==> config.mk <==
export PLATFORM = asap7
export DESIGN_NAME = mem_arbiter
export DESIGN_NICKNAME = d
export VERILOG_FILES = /design/src/rtl/mem_arbiter.sv
export SDC_FILE = /design/constraint.sdc
export NUM_CORES = 1
export LEC_CHECK = 0
export BUFFER_PORTS_ARGS = -buffer_cell BUFx4_ASAP7_75t_R
export CORE_ASPECT_RATIO = 1.5
export CORE_MARGIN = 1
export CORE_UTILIZATION = 51
export CORNER = WC
export DETAILED_ROUTE_END_ITERATION = 6
export GPL_TIMING_DRIVEN = 0
export PLACE_DENSITY = 0.81
export SYNTH_ARGS = -nofsm -noshare
export SYNTH_HDL_FRONTEND = slang
export SYNTH_SLANG_ARGS = --single-unit
==> constraint.sdc <==
# times in ps, capacitances in fF
create_clock -name clk -period 520 [get_ports clk]
set_input_delay 78 -clock clk [delete_from_list [all_inputs] [get_ports clk]]
set_output_delay 78 -clock clk [all_outputs]
set_load 2 [all_outputs]
==> src/rtl/mem_arbiter.sv <==
// Two-port round-robin arbiter in front of the single hal memory port, with a busy-start timeout.
// Define MEM_ARB_CPU_PRIORITY_EN to give port A fixed priority instead of round-robin.
module mem_arbiter #(
    parameter int unsigned ADDR_W    = 26,
    parameter int unsigned DATA_W    = 32,
    parameter int unsigned BUSY_WAIT = 16
) (
    input  logic              clk,
    input  logic              reset_n,
    input  logic              a_read_req,
    input  logic              a_write_req,
    input  logic [ADDR_W-1:0] a_addr,
    input  logic [DATA_W-1:0] a_wdata,
    output logic [DATA_W-1:0] a_rdata,
    output logic              a_done,
    output logic              a_err,
    input  logic              b_read_req,
    input  logic              b_write_req,
    input  logic [ADDR_W-1:0] b_addr,
    input  logic [DATA_W-1:0] b_wdata,
    output logic [DATA_W-1:0] b_rdata,
    output logic              b_done,
    output logic              b_err,
    output logic              memory_read_req,
    output logic              memory_write_req,
    output logic [ADDR_W-1:0] memory_addr,
    output logic [DATA_W-1:0] memory_data_write,
    input  logic [DATA_W-1:0] memory_data_read,
    input  logic              memory_busy,
    output logic [2:0]        arb_state
);

    localparam int unsigned CntW = $clog2(BUSY_WAIT + 1);

    typedef enum logic [2:0] {
        StIdle     = 3'd0,
        StIssue    = 3'd1,
        StWaitBusy = 3'd2,
        StWaitDone = 3'd3,
        StComplete = 3'd4
    } state_e;

    state_e            state_q, state_d;
    logic              grant_b_q, grant_b_d;
    logic              op_write_q, op_write_d;
    logic              both_q, both_d;
    logic              timeout_q, timeout_d;
    logic [CntW-1:0]   cnt_q, cnt_d;
    logic [ADDR_W-1:0] addr_q, addr_d;
    logic [DATA_W-1:0] wdata_q, wdata_d;
    logic [DATA_W-1:0] a_rdata_q, a_rdata_d;
    logic [DATA_W-1:0] b_rdata_q, b_rdata_d;

    logic a_req, b_req, pick_b, sel_rd, sel_wr;

    assign a_req = a_read_req | a_write_req;
    assign b_req = b_read_req | b_write_req;

`ifdef MEM_ARB_CPU_PRIORITY_EN
    assign pick_b = ~a_req;
`else
    logic last_grant_b_q;

    // On a tie, grant whichever port was not served last.
    assign pick_b = b_req & (~a_req | ~last_grant_b_q);

    always_ff @(posedge clk or negedge reset_n) begin
        if (!reset_n) begin
            last_grant_b_q <= 1'b1;
        end else if (state_q == StIdle && (a_req || b_req)) begin
            last_grant_b_q <= pick_b;
        end
    end
`endif

    assign sel_rd = pick_b ? b_read_req  : a_read_req;
    assign sel_wr = pick_b ? b_write_req : a_write_req;

    always_ff @(posedge clk or negedge reset_n) begin
        if (!reset_n) begin
            state_q    <= StIdle;
            grant_b_q  <= 1'b0;
            op_write_q <= 1'b0;
            both_q     <= 1'b0;
            timeout_q  <= 1'b0;
            cnt_q      <= '0;
            addr_q     <= '0;
            wdata_q    <= '0;
            a_rdata_q  <= '0;
            b_rdata_q  <= '0;
        end else begin
            state_q    <= state_d;
            grant_b_q  <= grant_b_d;
            op_write_q <= op_write_d;
            both_q     <= both_d;
            timeout_q  <= timeout_d;
            cnt_q      <= cnt_d;
            addr_q     <= addr_d;
            wdata_q    <= wdata_d;
            a_rdata_q  <= a_rdata_d;
            b_rdata_q  <= b_rdata_d;
        end
    end

    always_comb begin
        state_d    = state_q;
        grant_b_d  = grant_b_q;
        op_write_d = op_write_q;
        both_d     = both_q;
        timeout_d  = timeout_q;
        cnt_d      = cnt_q;
        addr_d     = addr_q;
        wdata_d    = wdata_q;
        a_rdata_d  = a_rdata_q;
        b_rdata_d  = b_rdata_q;
        unique case (state_q)
            StIdle: begin
                if (a_req || b_req) begin
                    grant_b_d  = pick_b;
                    op_write_d = ~sel_rd;
                    both_d     = sel_rd & sel_wr;
                    addr_d     = pick_b ? b_addr  : a_addr;
                    wdata_d    = pick_b ? b_wdata : a_wdata;
                    timeout_d  = 1'b0;
                    state_d    = StIssue;
                end
            end
            StIssue: begin
                cnt_d     = '0;
                timeout_d = 1'b0;
                state_d   = StWaitBusy;
            end
            StWaitBusy: begin
                // The flag is registered first, so the give-up happens one cycle after it sets.
                if (timeout_q) begin
                    state_d = StComplete;
                end else if (memory_busy) begin
                    state_d = StWaitDone;
                end else begin
                    cnt_d = cnt_q + CntW'(1);
                    if (cnt_q == CntW'(BUSY_WAIT - 1)) begin
                        timeout_d = 1'b1;
                    end
                end
            end
            StWaitDone: begin
                if (!memory_busy) begin
                    if (!op_write_q) begin
                        if (grant_b_q) b_rdata_d = memory_data_read;
                        else           a_rdata_d = memory_data_read;
                    end
                    state_d = StComplete;
                end
            end
            StComplete: state_d = StIdle;
            default:    state_d = StIdle;
        endcase
    end

    always_comb begin
        memory_read_req   = (state_q == StIssue) & ~op_write_q;
        memory_write_req  = (state_q == StIssue) &  op_write_q;
        memory_addr       = addr_q;
        memory_data_write = wdata_q;
        a_done            = (state_q == StComplete) & ~grant_b_q;
        b_done            = (state_q == StComplete) &  grant_b_q;
        a_err             = a_done & (timeout_q | both_q);
        b_err             = b_done & (timeout_q | both_q);
        a_rdata           = a_rdata_q;
        b_rdata           = b_rdata_q;
        arb_state         = state_q;
    end

endmodule

Word-level counts from Yosys, hierarchy flattened
Cells that the tools add are included.
{"block": "totals", "register_bits": 135, "out_inout_bits": 131}
{"block": "classes", "add_sub_neg": 1, "n_eq_ne": 10, "n_mux": 17, "bitwise": 18, "reduce_logical": 11}
{"op": "32-bit 2-to-1 mux", "count": 1}
{"op": "26-bit 2-to-1 mux", "count": 1}
{"op": "3-bit 2-to-1 mux", "count": 4}
{"op": "3-bit case mux with 4 select lines", "count": 1}
{"op": "5-bit 2-to-1 mux", "count": 2}
{"op": "5-bit case mux with 2 select lines", "count": 1}
{"op": "1-bit bitwise AND", "count": 8}
{"op": "4-bit AND reduction", "count": 2}
{"op": "3-bit by 2-bit == test with 1-bit output (second input constant)", "count": 2}
{"op": "1-bit 2-to-1 mux", "count": 6}
{"op": "2-bit != test (second input constant)", "count": 3}
{"op": "1-bit NOT", "count": 6}
{"op": "3-bit AND reduction", "count": 2}
{"op": "5-bit by 1-bit adder with 5-bit output (second input constant)", "count": 1}
{"op": "5-bit by 4-bit == test with 1-bit output (second input constant)", "count": 1}
{"op": "1-bit bitwise OR", "count": 4}
{"op": "2-bit AND reduction", "count": 2}
{"op": "3-bit by 1-bit == test with 1-bit output (second input constant)", "count": 1}
{"op": "3-bit == test (second input constant)", "count": 1}
{"op": "3-bit logical NOT", "count": 1}
{"op": "3-bit != test (second input constant)", "count": 1}
{"op": "1-bit case mux with 3 select lines", "count": 1}
{"op": "3-bit nonzero test", "count": 1}
{"op": "2-bit by 1-bit != test with 1-bit output (second input constant)", "count": 1}
{"op": "3 further kinds", "count": 3}

Depth between registers and ports, before layout
Gate-level depths: netlist of run 1.
{"block": "logic_depth", "word_depth": 6, "mapped_depth": 7, "mapped_depth_nobuf": 4}

Worst setup path after synthesis of run 1
Ideal clock, no wire load.
{"block": "synth_path", "path_kind": "register -> register", "start": "reg state_q[0], in the netlist arb_state[0]", "end": "reg a_rdata_q[10], in the netlist a_rdata[10]", "setup_time_ps": 34.0, "arrival_time_ps": 365.4, "required_time_ps": 486.0, "path_slack_ps": 120.6, "stages_incl_launch_ff": 7, "n_path_buf": 2, "synth_period_minus_slack_ps": 399.4, "path_cell_list": "DFFASRHQNx1 > OR2x2 > OR5x1 > BUFx6f > BUFx6f > NAND2x1 > OA21x2"}
{"block": "synth_via", "elab_chain_cells": 2}
{"item": "start: declaration", "line_no": "43", "text": "state_e state_q, state_d;"}
{"item": "start signal: assignment", "line_no": "81", "text": "state_q <= StIdle;"}
{"item": "start signal: assignment", "line_no": "92", "text": "state_q <= state_d;"}
{"item": "3-bit by 2-bit == test with 1-bit output", "line_no": "116", "text": "unique case (state_q)"}
{"item": "4-bit AND reduction (no line)"}
{"item": "end signal: assignment", "line_no": "100", "text": "a_rdata_q <= a_rdata_d;"}
{"item": "end: declaration", "line_no": "51", "text": "logic [DATA_W-1:0] a_rdata_q, a_rdata_d;"}
Every way passes these cells.
A chain may end at the register's enable or synchronous reset.

Final worst setup path of run 1
{"block": "layout_path", "start": "reg state_q[1], in the netlist arb_state[1]", "end": "out memory_write_req"}
{"block": "layout_via", "elab_chain_cells": 2}
{"item": "3-bit by 1-bit == test with 1-bit output", "line_no": "162", "text": "memory_write_req = (state_q == StIssue) & op_write_q;"}
{"item": "1-bit bitwise AND", "line_no": "162"}
{"item": "end: declaration", "line_no": "25", "text": "output logic memory_write_req,"}
Every way passes these cells.

==> flow_metrics.py, run 1 <==
metrics = {
    "outcome": {
        "status": "finished, final reports clean",
    },
    "synth": {
        "ys_types": 27,
        "ys_top_cells_by_count": "INVx1, DFFASRHQNx1, NAND2x1, OA21x2, AO21x1",
        "syn_area_per_cell_um2": 0.144,
        "async_reset_ff_share_pct": 100,
        "yosysWarnings": 1,
        "yosysMostFrequentCell": "INVx1",
        "yosys.area.top_type": "DFFASRHQNx1",
        "synth_flop_cell": "DFFASRHQNx1",
        "synth.ff_latch_count": 135,
        "synth_top_area_share_pct": 52.1,
        "ys_seq_area_share_pct": 52.1,
        "synth_cells": 681,
        "synthTopCellsByArea": "DFFASRHQNx1, OA22x2, OA21x2",
        "synth_area_um2": 98.3,
    },
    "route": {
        "detail-route-antenna-nets": 0,
        "route.vias.total": 7798,
        "drc": 0,
        "wl_um": 2460,
        "drt_iter0_drc": 126,
        "via_per_inst": 6.01,
        "wl_m4_um": 354,
        "wl_m3_um": 1190,
        "wl_per_cell_um": 1.90,
        "wl_m2_um": 760,
        "first_pass_iters": 3,
    },
    "power_and_ir_drop": {
        "leakagePower_uw": 1.56,
        "p_switching_uw": 495,
        "power.density_nw_per_um2": 10500,
        "p_comb_share_pct": 51.2,
        "pwr-share-clk_pct": 16.9,
        "intPower_uw": 1050,
        "irDropWorstVdd_mv": 7.98,
        "seq_power_share_pct": 31.9,
        "switching_share_pct": 32.1,
    },
    "job": {
        "max_cap_viol_count": 0,
    },
    "sta": {
        "min_period_over_period_pct": 97.0,
        "fin_crit_ps": 505,
        "rsz0062_at_grt": "false",
        "worst_slack_ps": 15.4,
        "setup_tns_ps": 0,
        "max-slew-margin-rel_pct": 66.6,
        "skew_ps": 7.50,
        "hold_viol": 0,
        "slew_viol_final": 0,
        "worst_pin_slew_ps": 107,
        "setup_viol": 0,
        "max_freq_ghz": 1.98,
    },
    "clock_network": {
        "cts_num_sinks": 135,
        "clock_path_buffers": 2,
        "cts_tree": "done",
        "htreeDepth": 4,
        "path_clk_slew_ps": 23,
        "cts_buffers": 17,
        "cts-root-buf": "BUFx4",
        "insertion_delay_ps": 124,
    },
    "global_route": {
        "gr-usage-all-layers_pct": 12.1,
        "globalRouteOverflowTotal": 0,
        "grt_pass1_wl_um": 3890,
        "grt_start_max_net_pins": 53,
        "grt_pass1_vias": 7831,
    },
    "die": {
        "ios": 286,
        "start_util_pct": 52.0,
        "die_h_um": 19,
        "core.rowCount": 62,
        "dieArea_um2": 253,
        "die_w_um": 13.3,
        "core-area_um2": 189,
    },
    "worst_setup_path": {
        "critPathLaunchType": "register",
        "r2r_setup_slack_ps": 73,
        "path_max_fanout": 7,
        "rr_endpoint": "b_rdata[17]",
        "startpoint": "arb_state[1]",
        "timing.critical_path.to": "memory_write_req",
        "cp.required_ps": 442,
        "critical_path.endpoint_type": "primary output",
        "cp_data_arrival_time_ps": 427,
        "r2r-start": "arb_state[0]",
        "reg2reg_depth": 7,
        "worst-setup-path-type": "reg -> out",
    },
    "place": {
        "placed_cell_area_um2": 138,
        "place_ws_ps": 96.0,
        "dp_hpwl_um": 1930,
        "io_buffers": 285,
        "globalplace.congestion": 0.568,
    },
    "finish": {
        "fin_nets": 1316,
        "syn_to_final_growth_pct": 49.0,
        "fin_area_um2": 146,
        "drive_gt1_share_pct": 51.1,
        "antenna_cells": 0,
    },
    "worst_hold_path": {
        "hp-class": "in -> async",
    },
}
stage by stage:
step | total power (µW) | instances | util [%] | hold slack, ps
CTS | 1540 | 1294 | 77.3 | 21.2
global placement | 1270 | 1224 | 72.4 | 103
finish | 1540 | 1298 | 77.5 | 24.3
detailed placement | 1280 | 1226 | 72.9 | 94.5
floorplan | 993 | 815 | - | 35.2
global route | 1600 | 1298 | 77.5 | 17.5
metal layers:
metal | share of wire, % | up-vias | GRT usage [%]
M7 | 0 | - | 0
M6 | 0 | 0 | 0
M5 | 6.2 | 0 | 5.22
M4 | 14 | 152 | 7.86
M3 | 48 | 583 | 24.0
M2 | 31 | 4061 | 22.8
M1 | - | 3002 | -
power groups by stage:
| stage | combinational, µW | sequential (µW) | clock [µW] |
|---|---|---|---|
| after global routing | 827 | 498 | 271 |
| after detailed placement | 782 | 497 | 0 |
| final | 790 | 492 | 261 |
| after CTS | 790 | 492 | 263 |
| after global placement | 774 | 496 | 0 |
| after floorplan | 505 | 488 | 0 |
critical path: stages, from the launching register on:
cell and delay (ps):
DFFASRHQNx1 125, BUFx3 47, NAND2x1 18, OR2x2 44
NOR2x1 20, BUFx4 47
what timing repair did:
action / 4_1_cts / 5_1_grt
endpoints found under the hold margin: 105 / 0
setup buffers: 1 / 4
endpoints found under the setup margin: 1 / 1
hold buffers: 35 / 0
state kept, by name, summed over array words and instances, names as in the netlist:
| name | count |
|---|---|
| cnt_q | 5 |
| op_write_q | 1 |
| memory_data_write | 32 |
| timeout_q | 1 |
| grant_b_q | 1 |
| memory_addr | 26 |
| b_rdata | 32 |
| a_rdata | 32 |
| both_q | 1 |
| arb_state | 3 |
| last_grant_b_q | 1 |
cell type report:
cell class	count	area [µm²]
buffer	39	3.70
clock buffer	26	5.12
clock inverter	6	0.569
fill	930	42.5
inverter	139	6.11
multi-input combinational	367	37.2
sequential	135	51.2
tap	124	3.62
tie	135	5.90
timing repair buffer	327	33.0
logic make-up (layout without fill, tap and decap cells):
logic type / Yosys count / after routing / synth area share [%]
buffers and inverters: 178 / 537 / 9.97
and+or+nand+nor: 163 / 163 / 14.9
DFF: 135 / 135 / 52.1
other: 1 / 135 / 0.0445
AOI/OAI and AO/OA: 204 / 204 / 23.0
how the worst min path moves through the flow:
stage	from	end	slack [ps]
after floorplan	reset_n	last_grant_b_q	35
after global placement	b_rdata[9]	b_rdata[9]	103
after detailed placement	reset_n	memory_addr[19]	94
after CTS	reset_n	memory_addr[22]	21
after global routing	reset_n	memory_addr[22]	17
final	reset_n	memory_addr[22]	24
cell usage in the layout (no fill, tap or decap), drive strengths merged, types with 6 or more instances in the layout:
cell type	n
AO21	68
BUF	392
OA22	58
TIEHI	135
DFFASRHQN	135
NOR2	6
AND3	8
AND2	65
NAND2	69
INV	145
OA21	69
(Power assumes the default switching activity.)
==> inputs of run 2 (changes only) <==
--- a/config.mk
+++ b/config.mk
@@ -6,13 +6,15 @@
 export NUM_CORES = 1
 export LEC_CHECK = 0
 export BUFFER_PORTS_ARGS = -buffer_cell BUFx4_ASAP7_75t_R
+export CELL_PAD_IN_SITES_DETAIL_PLACEMENT = 1
+export CELL_PAD_IN_SITES_GLOBAL_PLACEMENT = 1
 export CORE_ASPECT_RATIO = 1.5
 export CORE_MARGIN = 1
-export CORE_UTILIZATION = 51
+export CORE_UTILIZATION = 39
 export CORNER = WC
 export DETAILED_ROUTE_END_ITERATION = 6
 export GPL_TIMING_DRIVEN = 0
-export PLACE_DENSITY = 0.81
+export PLACE_DENSITY = 0.8
 export SYNTH_ARGS = -nofsm -noshare
 export SYNTH_HDL_FRONTEND = slang
 export SYNTH_SLANG_ARGS = --single-unit
==> run 2 against run 1 <==
Effect of this change: worst setup slack improved by 2.7 ps; wire length rose by 11%; via count rose by 0.33%; cell area rose by 0.20%; clock power barely moved; die area rose by 27%; flip-flop and latch count did not move; global-route usage fell by 1.5 points; clock skew fell by 0.22 ps; critical path depth did not move; final cell count rose by 1.2%; sequential share of layout area fell by 0.069 points; largest power group unchanged.
==> flow_metrics.py, run 2 (synthesis gave the netlist of run 1 again) <==
metrics = {
    "sta": {
        "worst_pin_slew_ps": 128,
        "max_freq_ghz": 1.99,
        "hold_viol": 0,
        "worst_slack_ps": 18.1,
        "fin_crit_ps": 502,
        "rsz0062_at_grt": "false",
        "skew_ps": 7.28,
        "min_period_over_period_pct": 96.5,
        "setup_viol": 0,
        "setup_tns_ps": 0,
        "slew_viol_final": 0,
        "max-slew-margin-rel_pct": 60.0,
    },
    "place": {
        "place_ws_ps": 95.5,
        "io_buffers": 285,
        "globalplace.congestion": 0.571,
        "dp_hpwl_um": 2140,
        "dp_cells": 1244,
    },
    "global_route": {
        "grt_start_max_net_pins": 50,
        "globalRouteOverflowTotal": 0,
        "gr-usage-all-layers_pct": 10.5,
        "grt_pass1_vias": 8163,
        "grt_pass1_wl_um": 4250,
    },
    "finish": {
        "layout_commonest_cell": "BUFx4",
        "fin_nets": 1314,
        "drive_gt1_share_pct": 51.1,
        "final_cell_mix": "BUFx4, INVx1, DFFASRHQNx1, TIEHIx1",
        "antenna_cells": 0,
        "fin_util_pct": 59.3,
        "final_cells": 1314,
        "syn_to_final_growth_pct": 49.3,
        "fillers": 1849,
    },
    "worst_setup_path": {
        "critical_path.endpoint_type": "primary output",
        "worst-setup-path-type": "reg -> out",
        "path_max_fanout": 6,
        "cp.required_ps": 442,
        "critPathSlowestCell": "DFFASRHQNx1",
        "critPathMaxStageDelay_ps": 111,
        "cp_data_arrival_time_ps": 424,
        "cp_cell_sequence": "INVx2 > OR4x1 > INVx1 > AND2x2 > BUFx4",
        "critPathLaunchType": "register",
        "reg2reg_depth": 6,
    },
    "die": {
        "ios": 286,
        "die_h_um": 21.4,
        "dieArea_um2": 321,
        "die_w_um": 15.0,
        "core.rowCount": 71,
        "core-area_um2": 247,
        "start_util_pct": 39.7,
    },
    "job": {
        "max_cap_viol_count": 0,
    },
    "power_and_ir_drop": {
        "p_switching_uw": 495,
        "leakagePower_uw": 1.56,
        "seq_power_share_pct": 31.9,
        "irDropWorstVdd_mv": 2.45,
        "p_comb_share_pct": 51.3,
        "switching_share_pct": 32.1,
        "pwr-share-clk_pct": 16.7,
        "power.density_nw_per_um2": 10500,
        "intPower_uw": 1050,
    },
    "outcome": {
        "status": "finished, final reports clean",
    },
    "worst_hold_path": {
        "hp-class": "in -> async",
    },
    "clock_network": {
        "cts_buffers": 17,
        "cts_num_sinks": 135,
        "clock_path_buffers": 2,
        "htreeDepth": 4,
        "path_clk_slew_ps": 22,
        "insertion_delay_ps": 123,
        "cts-root-buf": "BUFx4",
        "cts_tree": "done",
    },
    "route": {
        "wl_per_cell_um": 2.08,
        "route.vias.total": 7824,
        "wl_um": 2740,
        "first_pass_iters": 4,
        "drt_iter0_drc": 141,
        "detail-route-antenna-nets": 0,
        "via_per_inst": 5.95,
        "drc": 0,
    },
}
## run 2: area by class of cell
type / instances / area, µm² / area share, %
Sequential cell: 135 / 51.2 / 34.9
Multi-Input combinational cell: 367 / 37.2 / 25.4
Timing Repair Buffer: 325 / 32.9 / 22.4
Inverter: 139 / 6.12 / 4.17
Tie cell: 135 / 5.90 / 4.02
Clock buffer: 29 / 5.34 / 3.64
Tap cell: 142 / 4.14 / 2.82
Buffer: 39 / 3.70 / 2.52
Clock inverter: 3 / 0.248 / 0.169
## run 2: worst paths after layout
check | slack [ps] | to | start
hold / removal | 21 | memory_addr[22] | reset_n
min in group clk | 28 | a_rdata[20] | memory_data_read[20]
setup reg to reg | 94 | b_rdata[22] | arb_state[0]
setup / recovery | 18 | b_err | arb_state[0]
hold reg to reg | 103 | b_rdata[14] | b_rdata[14]
max in group asynchronous | 387 | a_rdata[14] | reset_n
## run 2: critical path, delay by kind of cell (launching register included)
family / cells / cell delay, ps
and+or+nand+nor: 2 / 94
DFF: 1 / 111
buffers and inverters: 3 / 95
## run 2: stage by stage
stage	power, µW	hold slack [ps]	cell area, µm²
after floorplan	993	35.2	104
after global placement	1280	103	137
after detailed placement	1290	86.9	138
after CTS	1550	16.1	147
after global routing	1600	13.9	147
final	1540	20.6	147
## run 2: per-layer routing
metal / track usage (%) / up-vias / routed length [µm] / part of all wire [%]
M1: - / 2998 / - / -
M2: 19.3 / 4155 / 887 / 32
M3: 21.4 / 509 / 1320 / 48
M4: 6.72 / 156 / 359 / 13
M5: 4.38 / 6 / 168 / 6.1
M6: 0 / 0 / 0 / 0
M7: 0 / - / 0 / 0
## run 2: repair_timing
item | 4_1_cts | 5_1_grt
gates cloned | 0 | 0
hold buffers | 35 | 0
setup buffers | 2 | 1
endpoints found under the hold margin | 102 | 0
setup endpoints to repair | 1 | 1
pin swaps | 0 | 0
## run 2: power by group through the flow
stage,Combinational (µW),Clock (µW),Sequential [µW]
after global routing,832,270,500
final,792,258,493
after detailed placement,789,0,498
after global placement,780,0,497
after CTS,799,262,493
after floorplan,505,0,488
